$ cat src/rtl/exec_alu_pipe_if.sv
`default_nettype none
// +--------------------------------------------------------------------+
// | exec_alu_pipe_if : operand/result bundle for exec_alu_pipe          |
// | Revision: 1.0                                                       |
// +--------------------------------------------------------------------+
interface exec_alu_pipe_if #(
  parameter int DATA_W  = 16,
  parameter int NUM_BYP = 2,
  parameter int SEL_W   = $clog2(NUM_BYP + 1)
);
  logic                      enable_execute;
  logic                      op_valid;
  logic [2:0]                op_code;
  logic                      use_imm;
  logic [DATA_W-1:0]         src_a;
  logic [DATA_W-1:0]         src_b;
  logic [DATA_W-1:0]         imm;
  logic [DATA_W-1:0]         offset;
  logic [DATA_W-1:0]         npc;
  logic                      base_pc;
  logic [SEL_W-1:0]          byp_sel_a;
  logic [SEL_W-1:0]          byp_sel_b;
  logic [NUM_BYP*DATA_W-1:0] byp_vals;
  logic [DATA_W-1:0]         aluout;
  logic                      res_valid;
  logic                      busy;
  logic [2:0]                nzp;
  logic                      carry;
  logic                      illegal;

  modport master (
    output enable_execute, op_valid, op_code, use_imm, src_a, src_b, imm,
           offset, npc, base_pc, byp_sel_a, byp_sel_b, byp_vals,
    input  aluout, res_valid, busy, nzp, carry, illegal
  );

  modport slave (
    input  enable_execute, op_valid, op_code, use_imm, src_a, src_b, imm,
           offset, npc, base_pc, byp_sel_a, byp_sel_b, byp_vals,
    output aluout, res_valid, busy, nzp, carry, illegal
  );
endinterface
`default_nettype wire

$ cat src/rtl/exec_alu_pipe.sv
`default_nettype none
// +--------------------------------------------------------------------+
// | exec_alu_pipe : parametrised execute/ALU stage with bypass muxes,   |
// | registered NZP and optional iterative multiply (EXEC_ALU_MUL_EN).   |
// | Revision: 1.0                                                       |
// +--------------------------------------------------------------------+
module exec_alu_pipe #(
  parameter int DATA_W  = 16,
  parameter int NUM_BYP = 2,
  parameter int SEL_W   = $clog2(NUM_BYP + 1)
) (
  input wire             clock,
  input wire             reset,
  exec_alu_pipe_if.slave bus
);
  localparam logic [2:0] OP_ADD  = 3'd0;
  localparam logic [2:0] OP_AND  = 3'd1;
  localparam logic [2:0] OP_NOT  = 3'd2;
  localparam logic [2:0] OP_XNOR = 3'd3;
  localparam logic [2:0] OP_ADDR = 3'd4;

  function automatic logic [2:0] nzp_of(input logic [DATA_W-1:0] v);
    if (v[DATA_W-1])  return 3'b100;
    else if (v == '0) return 3'b010;
    else              return 3'b001;
  endfunction

  logic [DATA_W-1:0] op_a, op_b, op_b_fwd;
  logic [DATA_W:0]   sum_ext, addr_ext;
  logic [DATA_W-1:0] addr_base, alu_res;
  logic              alu_carry, alu_illegal;

  logic [DATA_W-1:0] aluout_q, aluout_d;
  logic              res_valid_q, res_valid_d;
  logic              carry_q, carry_d;
  logic              illegal_q, illegal_d;
  logic [2:0]        nzp_q, nzp_d;

  logic              wr_en, wr_carry, wr_illegal;
  logic [DATA_W-1:0] wr_val;

  // Out-of-range selects fall through to the register-file value.
  always_comb begin
    op_a     = bus.src_a;
    op_b_fwd = bus.src_b;
    for (int k = 1; k <= NUM_BYP; k++) begin
      if (bus.byp_sel_a == SEL_W'(k)) op_a     = bus.byp_vals[(k-1)*DATA_W +: DATA_W];
      if (bus.byp_sel_b == SEL_W'(k)) op_b_fwd = bus.byp_vals[(k-1)*DATA_W +: DATA_W];
    end
    op_b = bus.use_imm ? bus.imm : op_b_fwd;
  end

  always_comb begin
    sum_ext     = {1'b0, op_a} + {1'b0, op_b};
    addr_base   = bus.base_pc ? (bus.npc - DATA_W'(1)) : op_a;
    addr_ext    = {1'b0, addr_base} + {1'b0, bus.offset};
    alu_res     = '0;
    alu_carry   = 1'b0;
    alu_illegal = 1'b0;
    case (bus.op_code)
      OP_ADD:  {alu_carry, alu_res} = sum_ext;
      OP_AND:  alu_res = op_a & op_b;
      OP_NOT:  alu_res = ~op_a;
      OP_XNOR: alu_res = ~(op_a ^ op_b);
      OP_ADDR: {alu_carry, alu_res} = addr_ext;
      default: alu_illegal = 1'b1;
    endcase
  end

`ifdef EXEC_ALU_MUL_EN
  localparam int         CNT_W  = $clog2(DATA_W + 1);
  localparam logic [2:0] OP_MUL = 3'd5;

  typedef enum logic [0:0] {ST_IDLE = 1'b0, ST_MUL = 1'b1} state_t;

  state_t            state_q, state_d;
  logic [DATA_W-1:0] mcand_q, mcand_d, mplier_q, mplier_d, acc_q, acc_d, partial;
  logic [CNT_W-1:0]  count_q, count_d;

  always_ff @(posedge clock or negedge reset) begin
    if (!reset) begin
      state_q  <= ST_IDLE;
      mcand_q  <= '0;
      mplier_q <= '0;
      acc_q    <= '0;
      count_q  <= '0;
    end else begin
      state_q  <= state_d;
      mcand_q  <= mcand_d;
      mplier_q <= mplier_d;
      acc_q    <= acc_d;
      count_q  <= count_d;
    end
  end

  assign bus.busy = (state_q == ST_MUL);
`else
  assign bus.busy = 1'b0;
`endif

  always_comb begin
    wr_en      = 1'b0;
    wr_val     = alu_res;
    wr_carry   = alu_carry;
    wr_illegal = alu_illegal;
`ifdef EXEC_ALU_MUL_EN
    state_d  = state_q;
    mcand_d  = mcand_q;
    mplier_d = mplier_q;
    acc_d    = acc_q;
    count_d  = count_q;
    partial  = acc_q + (mplier_q[0] ? mcand_q : '0);
`endif
    if (bus.enable_execute) begin
`ifdef EXEC_ALU_MUL_EN
      if (state_q == ST_MUL) begin
        // Only the low half is kept, so the multiplicand may shift off the top.
        acc_d    = partial;
        mcand_d  = mcand_q << 1;
        mplier_d = mplier_q >> 1;
        count_d  = count_q - CNT_W'(1);
        if (count_q == CNT_W'(1)) begin
          state_d    = ST_IDLE;
          wr_en      = 1'b1;
          wr_val     = partial;
          wr_carry   = 1'b0;
          wr_illegal = 1'b0;
        end
      end else if (bus.op_valid && (bus.op_code == OP_MUL)) begin
        state_d  = ST_MUL;
        mcand_d  = op_a;
        mplier_d = op_b;
        acc_d    = '0;
        count_d  = CNT_W'(DATA_W);
      end else begin
        wr_en = bus.op_valid;
      end
`else
      wr_en = bus.op_valid;
`endif
    end
    aluout_d    = wr_en ? wr_val : aluout_q;
    carry_d     = wr_en ? wr_carry : carry_q;
    nzp_d       = wr_en ? nzp_of(wr_val) : nzp_q;
    illegal_d   = wr_en & wr_illegal;
    res_valid_d = wr_en;
  end

  always_ff @(posedge clock or negedge reset) begin
    if (!reset) begin
      aluout_q    <= '0;
      res_valid_q <= 1'b0;
      carry_q     <= 1'b0;
      illegal_q   <= 1'b0;
      nzp_q       <= 3'b010;
    end else begin
      aluout_q    <= aluout_d;
      res_valid_q <= res_valid_d;
      carry_q     <= carry_d;
      illegal_q   <= illegal_d;
      nzp_q       <= nzp_d;
    end
  end

  assign bus.aluout    = aluout_q;
  assign bus.res_valid = res_valid_q;
  assign bus.carry     = carry_q;
  assign bus.illegal   = illegal_q;
  assign bus.nzp       = nzp_q;
endmodule
`default_nettype wire

$ cat src/flat_wrapper.sv
// flat-port wrapper written by rule: the top's interface ports become plain ports
module exec_alu_pipe_flat 
#(
  parameter int DATA_W  = 16,
  parameter int NUM_BYP = 2,
  parameter int SEL_W   = $clog2(NUM_BYP + 1)
)
  (clock, reset, bus_enable_execute, bus_op_valid, bus_op_code, bus_use_imm, bus_src_a, bus_src_b, bus_imm, bus_offset, bus_npc, bus_base_pc, bus_byp_sel_a, bus_byp_sel_b, bus_byp_vals, bus_aluout, bus_res_valid, bus_busy, bus_nzp, bus_carry, bus_illegal);
  exec_alu_pipe_if #(.DATA_W(DATA_W), .NUM_BYP(NUM_BYP), .SEL_W(SEL_W)) bus_i ();
  input wire clock;
  input wire reset;
  input wire logic [$bits(bus_i.enable_execute)-1:0] bus_enable_execute;
  input wire logic [$bits(bus_i.op_valid)-1:0] bus_op_valid;
  input wire logic [$bits(bus_i.op_code)-1:0] bus_op_code;
  input wire logic [$bits(bus_i.use_imm)-1:0] bus_use_imm;
  input wire logic [$bits(bus_i.src_a)-1:0] bus_src_a;
  input wire logic [$bits(bus_i.src_b)-1:0] bus_src_b;
  input wire logic [$bits(bus_i.imm)-1:0] bus_imm;
  input wire logic [$bits(bus_i.offset)-1:0] bus_offset;
  input wire logic [$bits(bus_i.npc)-1:0] bus_npc;
  input wire logic [$bits(bus_i.base_pc)-1:0] bus_base_pc;
  input wire logic [$bits(bus_i.byp_sel_a)-1:0] bus_byp_sel_a;
  input wire logic [$bits(bus_i.byp_sel_b)-1:0] bus_byp_sel_b;
  input wire logic [$bits(bus_i.byp_vals)-1:0] bus_byp_vals;
  output wire logic [$bits(bus_i.aluout)-1:0] bus_aluout;
  output wire logic [$bits(bus_i.res_valid)-1:0] bus_res_valid;
  output wire logic [$bits(bus_i.busy)-1:0] bus_busy;
  output wire logic [$bits(bus_i.nzp)-1:0] bus_nzp;
  output wire logic [$bits(bus_i.carry)-1:0] bus_carry;
  output wire logic [$bits(bus_i.illegal)-1:0] bus_illegal;
  assign bus_i.enable_execute = bus_enable_execute;
  assign bus_i.op_valid = bus_op_valid;
  assign bus_i.op_code = bus_op_code;
  assign bus_i.use_imm = bus_use_imm;
  assign bus_i.src_a = bus_src_a;
  assign bus_i.src_b = bus_src_b;
  assign bus_i.imm = bus_imm;
  assign bus_i.offset = bus_offset;
  assign bus_i.npc = bus_npc;
  assign bus_i.base_pc = bus_base_pc;
  assign bus_i.byp_sel_a = bus_byp_sel_a;
  assign bus_i.byp_sel_b = bus_byp_sel_b;
  assign bus_i.byp_vals = bus_byp_vals;
  assign bus_aluout = bus_i.aluout;
  assign bus_res_valid = bus_i.res_valid;
  assign bus_busy = bus_i.busy;
  assign bus_nzp = bus_i.nzp;
  assign bus_carry = bus_i.carry;
  assign bus_illegal = bus_i.illegal;
  exec_alu_pipe #(.DATA_W(DATA_W), .NUM_BYP(NUM_BYP), .SEL_W(SEL_W)) u_core (.clock(clock), .reset(reset), .bus(bus_i));
endmodule
$ cat config.mk
export PLATFORM = asap7
export DESIGN_NAME = exec_alu_pipe_flat
export DESIGN_NICKNAME = d
export VERILOG_FILES = /design/src/rtl/exec_alu_pipe_if.sv /design/src/rtl/exec_alu_pipe.sv /design/src/flat_wrapper.sv
export SDC_FILE = /design/constraint.sdc
export NUM_CORES = 1
export LEC_CHECK = 0
export BUFFER_PORTS_ARGS = -buffer_cell BUFx2_ASAP7_75t_R
export CAP_MARGIN = 20
export CORE_ASPECT_RATIO = 1.25
export CORE_MARGIN = 1
export CORE_UTILIZATION = 57
export CORNER = TC
export DETAILED_ROUTE_END_ITERATION = 8
export GPL_TIMING_DRIVEN = 0
export PLACE_DENSITY = 0.84
export SLEW_MARGIN = 20
export SYNTH_ARGS = -nofsm -noshare
export SYNTH_HDL_FRONTEND = slang
export SYNTH_SLANG_ARGS = --single-unit
$ cat constraint.sdc
# times in ps, capacitances in fF
create_clock -name clock -period 860 [get_ports clock]
set_clock_uncertainty 15 [all_clocks]
set_input_delay 172 -clock clock [delete_from_list [all_inputs] [get_ports clock]]
set_output_delay 172 -clock clock [all_outputs]
set_load 2 [all_outputs]
# Word level (Yosys, flattened, before mapping)
# Cells that the tools add are included.
# Widths: inputs -> output; s select.
[word_totals]
elab_cells = 36
ff_bits = 22
output_inout_bits = 23
in_bits = 125
[op_classes]
n_eq_ne = 8
mux = 12
bitwise = 5
addsub = 3
n_reduce_logical = 3
[op_table]
columns = ["operator", "n"]
rows = [
  ["$mux 16", 6],
  ["$pmux 16 s5", 1],
  ["$add 16x16->17", 2],
  ["$not 16->16", 2],
  ["$and 16x16->16", 1],
  ["$logic_not 16->1", 1],
  ["$sub 16x1->16 const B", 1],
  ["$xor 16x16->16", 1],
  ["$eq 3x2->1 const B", 2],
  ["$reduce_or 5->1", 1],
  ["$eq 2x1->1 const B", 2],
  ["$eq 2x2->1 const B", 2],
  ["$eq 3x1->1 const B", 1],
  ["$eq 3x3->1 const B", 1],
  ["$logic_not 3->1", 1],
  ["$mux 3", 1],
  ["$mux 1", 2],
  ["$mux 2", 1],
  ["$pmux 1 s2", 1],
  ["$and 1x1->1", 1],
]

# Longest topological paths before layout
# Gate-level depths: netlist (run 1).
[depth]
word_depth = 10
mapped_depth = 17
ltp_nobuf = 15

# Worst setup path before layout (run 1)
# Ideal clock, no wire load.
[synth_path]
path_type = "input-to-reg"
startpoint = "in bus_byp_sel_a[0]"
endpoint = "reg u_core.nzp_q[0], in the netlist u_core.bus.nzp[0]"
stages = 17
path_slack_ps = 157.4
t_arrival_ps = 679.0
n_path_buf = 2
path_cell_list = "BUFx6f > INVx2 > BUFx3 > AO21x1 > AOI221x1 > NOR2x1 > FAx1 > XNOR2x2 > XNOR2x1 > AO221x1 > AO21x1 > OR4x1 > OR3x1 > OR5x1 > OR5x1 > OR3x1 > OA211x2"
[synth_between]
elab_chain_cells = 9
[synth_rtl]
columns = ["item", "line", "source"]
rows = [
  ["from (decl)", "flat_wrapper.sv:22", "input wire logic [$bits(bus_i.byp_sel_a)-1:0] bus_byp_sel_a;"],
  ["$eq 2x1->1", "exec_alu_pipe.sv:47", "if (bus.byp_sel_a == SEL_W'(k)) op_a = bus.byp_vals[(k-1)*DATA_W +: DATA_W];"],
  ["$mux 16", "exec_alu_pipe.sv:47", ""],
  ["$mux 16 *", "exec_alu_pipe.sv:47", ""],
  ["$mux 16 / $xor 16x16->16 (equally long branches)", "exec_alu_pipe.sv:55, exec_alu_pipe.sv:64", ""],
  ["$add 16x16->17 / $not 16->16 (equally long branches)", "exec_alu_pipe.sv:56, exec_alu_pipe.sv:64", ""],
  ["$pmux 16 s5 *", "exec_alu_pipe.sv:60", "case (bus.op_code)"],
  ["$logic_not 16->1", "exec_alu_pipe.sv:24", "else if (v == '0) return 3'b010;"],
  ["$mux 2", "exec_alu_pipe.sv:24", ""],
  ["$mux 3 *", "exec_alu_pipe.sv:23", "if (v[DATA_W-1]) return 3'b100;"],
  ["to (signal assigned)", "exec_alu_pipe.sv:161", "nzp_q <= nzp_d;"],
  ["to (decl)", "exec_alu_pipe.sv:37", "logic [2:0] nzp_q, nzp_d;"],
]
# Mark *: on every way between the ends. The rest lies on a longest branch, timed or not.
# A chain may end at the register's enable or synchronous reset.

# Worst setup path after layout (run 1)
[layout_path]
startpoint = "in bus_base_pc"
endpoint = "reg u_core.nzp_q[0], in the netlist u_core.bus.nzp[0]"
[layout_between]
elab_chain_cells = 6
[layout_rtl]
columns = ["item", "line", "source"]
rows = [
  ["from (decl)", "flat_wrapper.sv:21", "input wire logic [$bits(bus_i.base_pc)-1:0] bus_base_pc;"],
  ["$mux 16 *", "exec_alu_pipe.sv:55", "addr_base = bus.base_pc ? (bus.npc - DATA_W'(1)) : op_a;"],
  ["$add 16x16->17 *", "exec_alu_pipe.sv:56", "addr_ext = {1'b0, addr_base} + {1'b0, bus.offset};"],
  ["$pmux 16 s5 *", "exec_alu_pipe.sv:60", ""],
  ["$logic_not 16->1", "exec_alu_pipe.sv:24", ""],
  ["$mux 2", "exec_alu_pipe.sv:24", ""],
  ["$mux 3 *", "exec_alu_pipe.sv:23", ""],
]
# Marked as above.

==> impl_metrics.py, run 1 <==
metrics = {
    "critical_path": {
        "timing.rr.end": "u_core.bus.nzp[0]",
        "reg2regPathDepth": 2,
        "worst-endpoint-arrival_ps": 724,
        "slowest_stage": "OR5x1",
        "reg2reg_slack_ps": 717,
        "required_ps": 891,
        "critPathCaptureType": "flip-flop",
        "worstPathMaxFanout": 9,
        "crit_path_cell_trace": "BUFx3 -> INVx1 -> AND2x2 -> AO211x2 -> INVx1 -> FAx1 -> XNOR2x2 -> XNOR2x1 -> AO221x1 -> AO21x1 -> OR4x1 -> OR3x1 -> OR5x1 -> OR5x1 -> OR3x1 -> OA211x2",
        "crit_type": "input pin to flip-flop",
        "cp-start-kind": "input pin",
        "cpPeakStageDelay_ps": 48,
        "timing.rr.start": "u_core.bus.nzp[0]",
    },
    "pwr": {
        "clock_power_share": 0.070,
        "power_density_nw_per_um2": 2170,
        "combPwrFrac": 0.778,
        "leakagePower_uw": 0.0731,
        "internal-power_uw": 124,
        "total_power_uw": 221,
        "switchingPower_uw": 96.7,
        "p_seq_frac": 0.152,
        "irDropWorstVdd_mv": 1.58,
        "switching_share": 0.438,
    },
    "cts": {
        "postCtsSetupBuffers": 0,
        "insertion_delay_ps": 51,
        "post_cts_resize_count": 0,
        "cts_tree": "built",
        "numCtsBuffers": 3,
        "cts_root_buffer": "BUFx4",
        "hold_buffers": 0,
        "path_clk_slew_ps": 21,
        "cts-htree-levels": 1,
        "cts_sinks": 21,
        "clockBufferDepth": 2,
    },
    "logic_synthesis": {
        "synth_seq_cells": 21,
        "yosys_warnings": 1,
        "synthArstFlopShare": 1.00,
        "netlist_area_um2": 87.7,
        "synth_compound_area_frac": 0.403,
        "avgSynthCellArea_um2": 0.112,
        "synthCells": 785,
        "synth_top_flop_cell": "DFFASRHQNx1",
        "synth-seq-area-share": 0.0908,
        "synth-adder-area-share": 0.0331,
        "synth.distinct_cells": 46,
        "synthSimpleGateAreaFrac": 0.283,
        "synth_comb_area_leader": "compound AO/OA/AOI/OAI gates",
        "synth_xor_area_frac": 0.0991,
    },
    "drt": {
        "drt_iter0_drc": 192,
        "viasPerCell": 7.34,
        "ant_nets": 0,
        "first_pass_iters": 4,
        "vias": 7712,
        "avgRoutedWirePerCell_um": 2.07,
        "remaining_drc_errors": 0,
        "wl_um": 2170,
    },
    "min_path": {
        "hold_end": "u_core.bus.nzp[1]",
        "hp-start": "u_core.bus.nzp[1]",
        "hp-class": "flip-flop to flip-flop",
        "hold_depth": 1,
    },
    "timing": {
        "fin_ws_ps": 168,
        "grt_setup_unrepaired": "no",
        "finalSetupViolCount": 0,
        "slew_headroom": 0.661,
        "timing.setup.tns_ps": 0,
        "period_needed_ps": 692,
        "fmax_mhz": 1440,
        "hold_viol": 0,
        "period_share": 0.805,
        "worstMarginPinSlew_ps": 109,
        "slew_violations": 0,
    },
    "global_route": {
        "grt_max_degree": 22,
        "grt_overflow": 0,
        "grt_use_total": 0.126,
        "grt_first_pass_wirelength_um": 3380,
        "first_global_vias": 7187,
    },
    "place": {
        "pre_cts_slack_ps": 116,
        "gp_congestion": 0.607,
        "dpl.hpwl_um": 1920,
        "portBuffers": 139,
    },
    "die": {
        "fp-row-count": 51,
        "ios": 148,
        "die_area_um2": 208,
        "core_area_um2": 152,
        "initial_core_util": 0.578,
        "fp.dieH_um": 15.9,
        "die_w_um": 13.1,
    },
    "layout": {
        "drive_gt1_frac": 0.486,
        "layout.nets": 1076,
        "area_growth_pct": 16.4,
        "layout_commonest_cell": "BUFx2",
        "final_cell_mix": "BUFx2, INVx1, NAND2x1",
        "antennaDiodeCount": 0,
    },
    "job": {
        "cap_violations": 0,
    },
    "status": {
        "status": "finished clean",
    },
}
## cell families after synthesis
family          after synthesis
compound gates              275
xor+xnor                     54
fa+ha+maj                    21
buf+inv                     142
flops                        21
other cells                   2
simple gates                270
## cell usage after synthesis, drive strengths merged, types with 21 or more instances
| cell type | count | area share |
|---|---|---|
| AND2 | 55 | 0.055 |
| AND3 | 21 | 0.021 |
| AO21 | 43 | 0.043 |
| AOI21 | 32 | 0.043 |
| BUF | 43 | 0.040 |
| DFFASRHQN | 21 | 0.091 |
| INV | 99 | 0.050 |
| NAND2 | 70 | 0.070 |
| NOR2 | 39 | 0.040 |
| OA21 | 40 | 0.047 |
| OA211 | 62 | 0.082 |
| OR2 | 21 | 0.021 |
| OR3 | 30 | 0.030 |
| XNOR2 | 23 | 0.042 |
| XOR2 | 31 | 0.057 |
## per-stage QoR
stage                util  hold slack [ps]  instance area, um2  cells
finish              0.673             42.1                 102   1050
floorplan               -             40.1                88.5    805
detailed placement  0.670             42.6                 102   1046
global route        0.673             44.0                 102   1050
global placement    0.670             42.2                 102   1046
CTS                 0.673             42.1                 102   1050
## sequential cells by signal, indices dropped and copies added, names as in the netlist
signal and cells:
u_core.bus.illegal 1, u_core.bus.res_valid 1, u_core.bus.aluout 15, u_core.bus.nzp 3, u_core.bus.carry 1
## metal layers
layer,track usage,routed length (um),vias to the layer above
M3,0.291,1170,482
M1,-,-,3116
M4,0.0384,247,71
M5,0.0291,75,0
M2,0.246,684,4043
M6,0,0,0
M7,0,0,-
## power groups by stage
stage	Combinational (uW)	Sequential, uW	Clock, uW
final	172	33.7	15.5
after global routing	179	34.0	16.6
after CTS	171	33.7	15.8
after detailed placement	171	34.4	0
after global placement	170	34.3	0
after floorplan	138	34.0	0
## worst max-delay path by stage
stage,cells after the start,end,slack (ps),startpoint
3_5_place_dp,16,u_core.bus.nzp[0],116,bus_base_pc
3_3_place_gp,16,u_core.bus.nzp[0],119,bus_base_pc
4_1_cts,16,u_core.bus.nzp[0],172,bus_base_pc
5_1_grt,16,u_core.bus.nzp[0],159,bus_base_pc
2_1_floorplan,17,u_core.bus.nzp[0],157,bus_byp_sel_a[0]
6_report,16,u_core.bus.nzp[0],168,bus_base_pc
## worst max-delay path, delay by kind of cell
family | cells | cell delay [ps]
AO/OA/AOI/OAI | 4 | 136
buffers and inverters | 3 | 70
XOR/XNOR | 2 | 65
adder cells (fa/ha/maj) | 1 | 34
AND/OR/NAND/NOR | 6 | 242
## cell type report
type                            instances  area, um2
Buffer                                 43       3.51
Clock buffer                            4      0.379
Fill cell                             873       49.7
Inverter                               99       4.37
Multi-Input combinational cell        620       71.7
Sequential cell                        21       7.96
Tap cell                              102       2.97
Tie cell                               22      0.962
Timing Repair Buffer                  139       10.1
(Power assumes the default switching activity.)
==> run 2: changes to the inputs <==
--- a/config.mk
+++ b/config.mk
@@ -9,11 +9,11 @@
 export CAP_MARGIN = 20
 export CORE_ASPECT_RATIO = 1.25
 export CORE_MARGIN = 1
-export CORE_UTILIZATION = 57
+export CORE_UTILIZATION = 52
 export CORNER = TC
 export DETAILED_ROUTE_END_ITERATION = 8
 export GPL_TIMING_DRIVEN = 0
-export PLACE_DENSITY = 0.84
+export PLACE_DENSITY = 0.81
 export SLEW_MARGIN = 20
 export SYNTH_ARGS = -nofsm -noshare
 export SYNTH_HDL_FRONTEND = slang
==> constraint.sdc (replaced) <==
# times in ps, capacitances in fF
create_clock -name clock -period 620 [get_ports clock]
set_clock_uncertainty 15 [all_clocks]
set_input_delay 124 -clock clock [delete_from_list [all_inputs] [get_ports clock]]
set_output_delay 124 -clock clock [all_outputs]
set_load 2 [all_outputs]
==> run 2 against run 1 <==
Compared with the run above: global-route usage decreased by 0.61 points; sequential power is 38% higher; critical path type unchanged; highest routed layer unchanged; largest power group unchanged; largest cell class unchanged; utilization is 4.9 points lower; final area up 1.0%; total power grew 40%; setup slack worse by 150 ps; sequential share of layout area shrank 0.078 points; first-iteration DRC count rose by 7.3%; non-clock buffer count grew 3; critical endpoint unchanged.
==> impl_metrics.py, run 2 (synthesis results as in run 1) <==
metrics = {
    "die": {
        "fp-row-count": 53,
        "die_w_um": 13.6,
        "die_area_um2": 225,
        "core_area_um2": 165,
        "initial_core_util": 0.530,
        "ios": 148,
        "fp.dieH_um": 16.5,
    },
    "layout": {
        "drive_gt1_frac": 0.491,
        "largest_register_ffs": 15,
        "layout_commonest_cell": "BUFx2",
        "final_util": 0.623,
        "fillers": 996,
        "design_area_um2": 103,
        "antennaDiodeCount": 0,
        "final_cell_mix": "BUFx2, INVx1, NAND2x1",
        "area_growth_pct": 17.6,
        "layout.nets": 1079,
    },
    "timing": {
        "grt_setup_unrepaired": "no",
        "period_share": 0.975,
        "finalSetupViolCount": 0,
        "slew_violations": 0,
        "fmax_mhz": 1660,
        "fin_ws_ps": 15.8,
        "hold_viol": 0,
        "fin_hold_ws_ps": 42.8,
        "period_needed_ps": 604,
        "slew_headroom": 0.645,
        "worstMarginPinSlew_ps": 114,
    },
    "global_route": {
        "grt_max_degree": 22,
        "grt_use_total": 0.120,
        "first_global_vias": 7352,
        "grt_overflow": 0,
        "grt_first_pass_wirelength_um": 3460,
    },
    "critical_path": {
        "crit_path_cell_trace": "BUFx12f -> INVx5 -> BUFx12f -> AO21x1 -> AOI221x1 -> NOR2x1 -> FAx1 -> XNOR2x2 -> XNOR2x1 -> AO221x1 -> AO21x1 -> OR4x1 -> OR3x1 -> OR5x1 -> OR5x1 -> OR3x1 -> OA211x2",
        "worstSetupEndpoint": "u_core.bus.nzp[0]",
        "critPathCaptureType": "flip-flop",
        "cp-start-kind": "input pin",
        "cp_num_cells": 17,
        "required_ps": 651,
        "timing.rr.end": "u_core.bus.nzp[0]",
        "cpPeakStageDelay_ps": 46,
        "reg2reg_slack_ps": 479,
        "timing.rr.start": "u_core.bus.nzp[0]",
        "crit_family": "simple AND/OR/NAND/NOR gates",
        "crit_start": "bus_byp_sel_a[0]",
        "path_buf_inv": 3,
        "slowest_stage": "XNOR2x2",
        "reg2regPathDepth": 2,
        "worst-endpoint-arrival_ps": 635,
        "crit_type": "input pin to flip-flop",
        "worstPathMaxFanout": 10,
    },
    "pwr": {
        "irDropWorstVdd_mv": 0.930,
        "leakagePower_uw": 0.0746,
        "power_density_nw_per_um2": 3000,
        "total_power_uw": 309,
    },
    "drt": {
        "ant_nets": 0,
        "drt_iter0_drc": 206,
        "remaining_drc_errors": 0,
        "first_pass_iters": 4,
        "avgRoutedWirePerCell_um": 2.09,
        "wl_um": 2210,
        "viasPerCell": 7.46,
        "vias": 7882,
    },
    "place": {
        "dpl.hpwl_um": 1940,
        "gp_congestion": 0.587,
        "placed_area_um2": 102,
        "pre_cts_slack_ps": -59.5,
        "portBuffers": 139,
    },
    "cts": {
        "cts_tree": "built",
        "cts_root_buffer": "BUFx4",
        "insertion_delay_ps": 51,
        "cts_sinks": 21,
        "hold_buffers": 0,
        "numCtsBuffers": 3,
        "path_clk_slew_ps": 21,
        "cts-htree-levels": 1,
        "clockBufferDepth": 2,
    },
    "min_path": {
        "hp-class": "flip-flop to flip-flop",
    },
    "job": {
        "cap_violations": 0,
    },
    "status": {
        "status": "finished clean",
    },
}
## run 2: changes by cell type in the layout (fill, tap and decap cells not counted), sizes merged
cell / before / now
BUF: 186 / 189
## run 2: what timing repair did
| action | CTS | global route |
|---|---|---|
| setup buffers | 0 | 3 |
| endpoints found under the setup margin | 1 | 2 |
| hold endpoints to repair | 0 | 0 |
| gates resized for setup | 1 | 5 |
| pin swaps | 1 | 6 |
## run 2: through the flow
stage                     std cells  TNS (ps)
after floorplan                 805     -21.7
after global placement         1050      -125
after detailed placement       1050      -129
after CTS                      1054         0
after global routing           1057         0
final                          1057         0
## run 2: routing by layer
metal	part of all wire	up-vias	global-route usage	routed length, um
M1	-	3121	-	-
M2	0.31	4174	0.230	688
M3	0.53	513	0.279	1180
M4	0.12	74	0.0390	259
M5	0.039	0	0.0291	87
M6	0	0	0	0
M7	0	-	0	0
## run 2: final cells by class
| type | instances | area (um2) | share of cell area |
|---|---|---|---|
| multi-input combinational | 620 | 71.9 | 0.698 |
| buffer | 43 | 3.91 | 0.0379 |
| timing repair buffer | 142 | 10.4 | 0.101 |
| tie | 22 | 0.962 | 0.00934 |
| clock buffer | 4 | 0.379 | 0.00368 |
| inverter | 99 | 4.46 | 0.0433 |
| sequential | 21 | 7.96 | 0.0772 |
| tap | 106 | 3.09 | 0.0300 |
## run 2: how the worst min path moves through the flow
stage	cells after the start	to	from	slack (ps)
detailed placement	1	u_core.bus.carry	u_core.bus.carry	43
global route	1	u_core.bus.carry	u_core.bus.carry	44
global placement	1	u_core.bus.carry	u_core.bus.carry	42
finish	1	u_core.bus.carry	u_core.bus.carry	43
CTS	1	u_core.bus.carry	u_core.bus.carry	43
floorplan	1	u_core.bus.nzp[1]	u_core.bus.nzp[1]	40
## run 2: power by group
group | leakage (uW) | internal (uW) | switching, uW
logic | 0.0704 | 121 | 120
registers | 0.00375 | 42.2 | 4.47
clock network | 0.000426 | 10.4 | 11.2
total | 0.0746 | 174 | 135
==> run 3: changes to the inputs <==
--- a/config.mk
+++ b/config.mk
@@ -9,11 +9,11 @@
 export CAP_MARGIN = 20
 export CORE_ASPECT_RATIO = 1.25
 export CORE_MARGIN = 1
-export CORE_UTILIZATION = 52
+export CORE_UTILIZATION = 57
 export CORNER = TC
 export DETAILED_ROUTE_END_ITERATION = 8
 export GPL_TIMING_DRIVEN = 0
-export PLACE_DENSITY = 0.81
+export PLACE_DENSITY = 0.84
 export SLEW_MARGIN = 20
 export SYNTH_ARGS = -nofsm -noshare
 export SYNTH_HDL_FRONTEND = slang
==> constraint.sdc (replaced) <==
# times in ps, capacitances in fF
create_clock -name clock -period 634 [get_ports clock]
set_clock_uncertainty 15 [all_clocks]
set_input_delay 126.8 -clock clock [delete_from_list [all_inputs] [get_ports clock]]
set_output_delay 126.8 -clock clock [all_outputs]
set_load 2 [all_outputs]
==> run 3 against run 2 <==
Compared with the run above: sequential share of layout area about the same; setup slack worse by 0.83 ps; final cell count down 0.57%; highest routed layer unchanged; combinational power down 2%; non-clock buffer count fell by 2; critical path type unchanged; total power fell by 2.6%; global-route usage rose by 0.74 points.
==> impl_metrics.py, run 3 (synthesis results as in run 1) <==
metrics = {
    "min_path": {
        "hp-class": "flip-flop to flip-flop",
    },
    "drt": {
        "wl_um": 2180,
        "drt_iter0_drc": 133,
        "remaining_drc_errors": 0,
        "viasPerCell": 7.39,
        "vias": 7768,
        "first_pass_iters": 4,
        "avgRoutedWirePerCell_um": 2.07,
        "ant_nets": 0,
    },
    "pwr": {
        "power_density_nw_per_um2": 2930,
        "clock_power_share": 0.070,
        "switching_share": 0.437,
        "leakagePower_uw": 0.0742,
        "switchingPower_uw": 132,
        "internal-power_uw": 170,
        "total_power_uw": 301,
        "combPwrFrac": 0.779,
        "irDropWorstVdd_mv": 2.25,
        "p_seq_frac": 0.151,
    },
    "die": {
        "initial_core_util": 0.578,
        "die_w_um": 13.1,
        "ios": 148,
        "fp-row-count": 51,
        "core_area_um2": 152,
        "fp.dieH_um": 15.9,
        "die_area_um2": 208,
    },
    "timing": {
        "fin_ws_ps": 15.0,
        "finalSetupViolCount": 0,
        "timing.setup.tns_ps": 0,
        "period_needed_ps": 619,
        "hold_viol": 0,
        "grt_setup_unrepaired": "no",
        "worstMarginPinSlew_ps": 110,
        "period_share": 0.976,
        "fmax_mhz": 1620,
        "slew_headroom": 0.657,
        "slew_violations": 0,
    },
    "cts": {
        "numCtsBuffers": 3,
        "clockBufferDepth": 2,
        "cts_sinks": 21,
        "hold_buffers": 0,
        "cts-htree-levels": 1,
        "cts_root_buffer": "BUFx4",
        "cts_tree": "built",
        "path_clk_slew_ps": 21,
        "insertion_delay_ps": 51,
    },
    "global_route": {
        "grt_max_degree": 22,
        "first_global_vias": 7298,
        "grt_use_total": 0.128,
        "grt_first_pass_wirelength_um": 3410,
        "grt_overflow": 0,
    },
    "layout": {
        "antennaDiodeCount": 0,
        "layout.nets": 1077,
        "area_growth_pct": 17.1,
        "final_util": 0.677,
        "drive_gt1_frac": 0.489,
        "fillers": 883,
        "final_cell_mix": "BUFx2, INVx1, NAND2x1",
        "largest_register_ffs": 15,
        "layout_commonest_cell": "BUFx2",
        "multiInputGateArea_um2": 71.9,
        "stdcell_count": 1051,
        "regArea_um2": 7.96,
    },
    "place": {
        "placed_cells": 1046,
        "pre_cts_slack_ps": -51.9,
        "gp_congestion": 0.586,
        "portBuffers": 139,
        "dpl.hpwl_um": 1910,
    },
    "critical_path": {
        "worst-endpoint-arrival_ps": 650,
        "timing.rr.start": "u_core.bus.nzp[0]",
        "cp-start-kind": "input pin",
        "crit_type": "input pin to flip-flop",
        "critPathCaptureType": "flip-flop",
        "worstPathMaxFanout": 10,
        "reg2reg_slack_ps": 493,
        "timing.rr.end": "u_core.bus.nzp[0]",
        "worstSetupEndpoint": "u_core.bus.nzp[0]",
        "crit_start": "bus_byp_sel_a[1]",
        "required_ps": 665,
        "reg2regPathDepth": 2,
    },
    "status": {
        "status": "finished clean",
    },
    "job": {
        "cap_violations": 0,
    },
}
## run 3: how the worst min path moves through the flow
stage | endpoint | slack [ps] | startpoint | cells after the start
final | u_core.bus.carry | 42 | u_core.bus.carry | 1
after CTS | u_core.bus.nzp[1] | 42 | u_core.bus.nzp[1] | 1
after global routing | u_core.bus.carry | 44 | u_core.bus.carry | 1
after detailed placement | u_core.bus.nzp[1] | 43 | u_core.bus.nzp[1] | 1
after global placement | u_core.bus.nzp[1] | 42 | u_core.bus.nzp[1] | 1
after floorplan | u_core.bus.nzp[1] | 40 | u_core.bus.nzp[1] | 1
## run 3: power by group through the flow
stage | registers (uW) | clock network, uW | logic, uW
CTS | 45.6 | 21.3 | 233
detailed placement | 46.6 | 0 | 233
global placement | 46.4 | 0 | 231
global route | 46.0 | 22.3 | 244
finish | 45.6 | 21.1 | 235
floorplan | 46.2 | 0 | 188
## run 3: layer usage
layer | vias up | track usage | wire (um)
M3 | 500 | 0.291 | 1140
M6 | 0 | 0 | 0
M5 | 0 | 0.0332 | 91
M7 | - | 0 | 0
M1 | 3116 | - | -
M2 | 4074 | 0.245 | 699
M4 | 78 | 0.0439 | 248
## run 3: timing repair
item	CTS	global route
resized for setup	0	3
setup buffers	0	1
hold endpoints to repair	0	0
setup endpoints to repair	0	2
## run 3: per-stage QoR
stage                     cell area (um2)  hold WS, ps
after CTS                             103         42.1
final                                 103         42.2
after floorplan                      89.1         40.1
after detailed placement              102         42.6
after global placement                102         42.1
after global routing                  103         44.3
## run 3: critical path: stages
cell     delay (ps)
BUFx3            25
NOR2x1           36
OA211x2          37
AO211x2          26
INVx1            15
FAx1             34
XNOR2x2          46
XNOR2x1          20
AO221x1          31
AO21x1           26
OR4x1            39
OR3x1            28
OR5x1            41
OR5x1            40
OR3x1            35
OA211x2          40
## run 3: final cells by class
class / instances / area share
timing repair buffer: 140 / 0.0995
buffer: 43 / 0.0380
multi-input combinational: 620 / 0.700
inverter: 99 / 0.0433
clock buffer: 4 / 0.00369
sequential: 21 / 0.0775
tap: 102 / 0.0290
tie: 22 / 0.00937
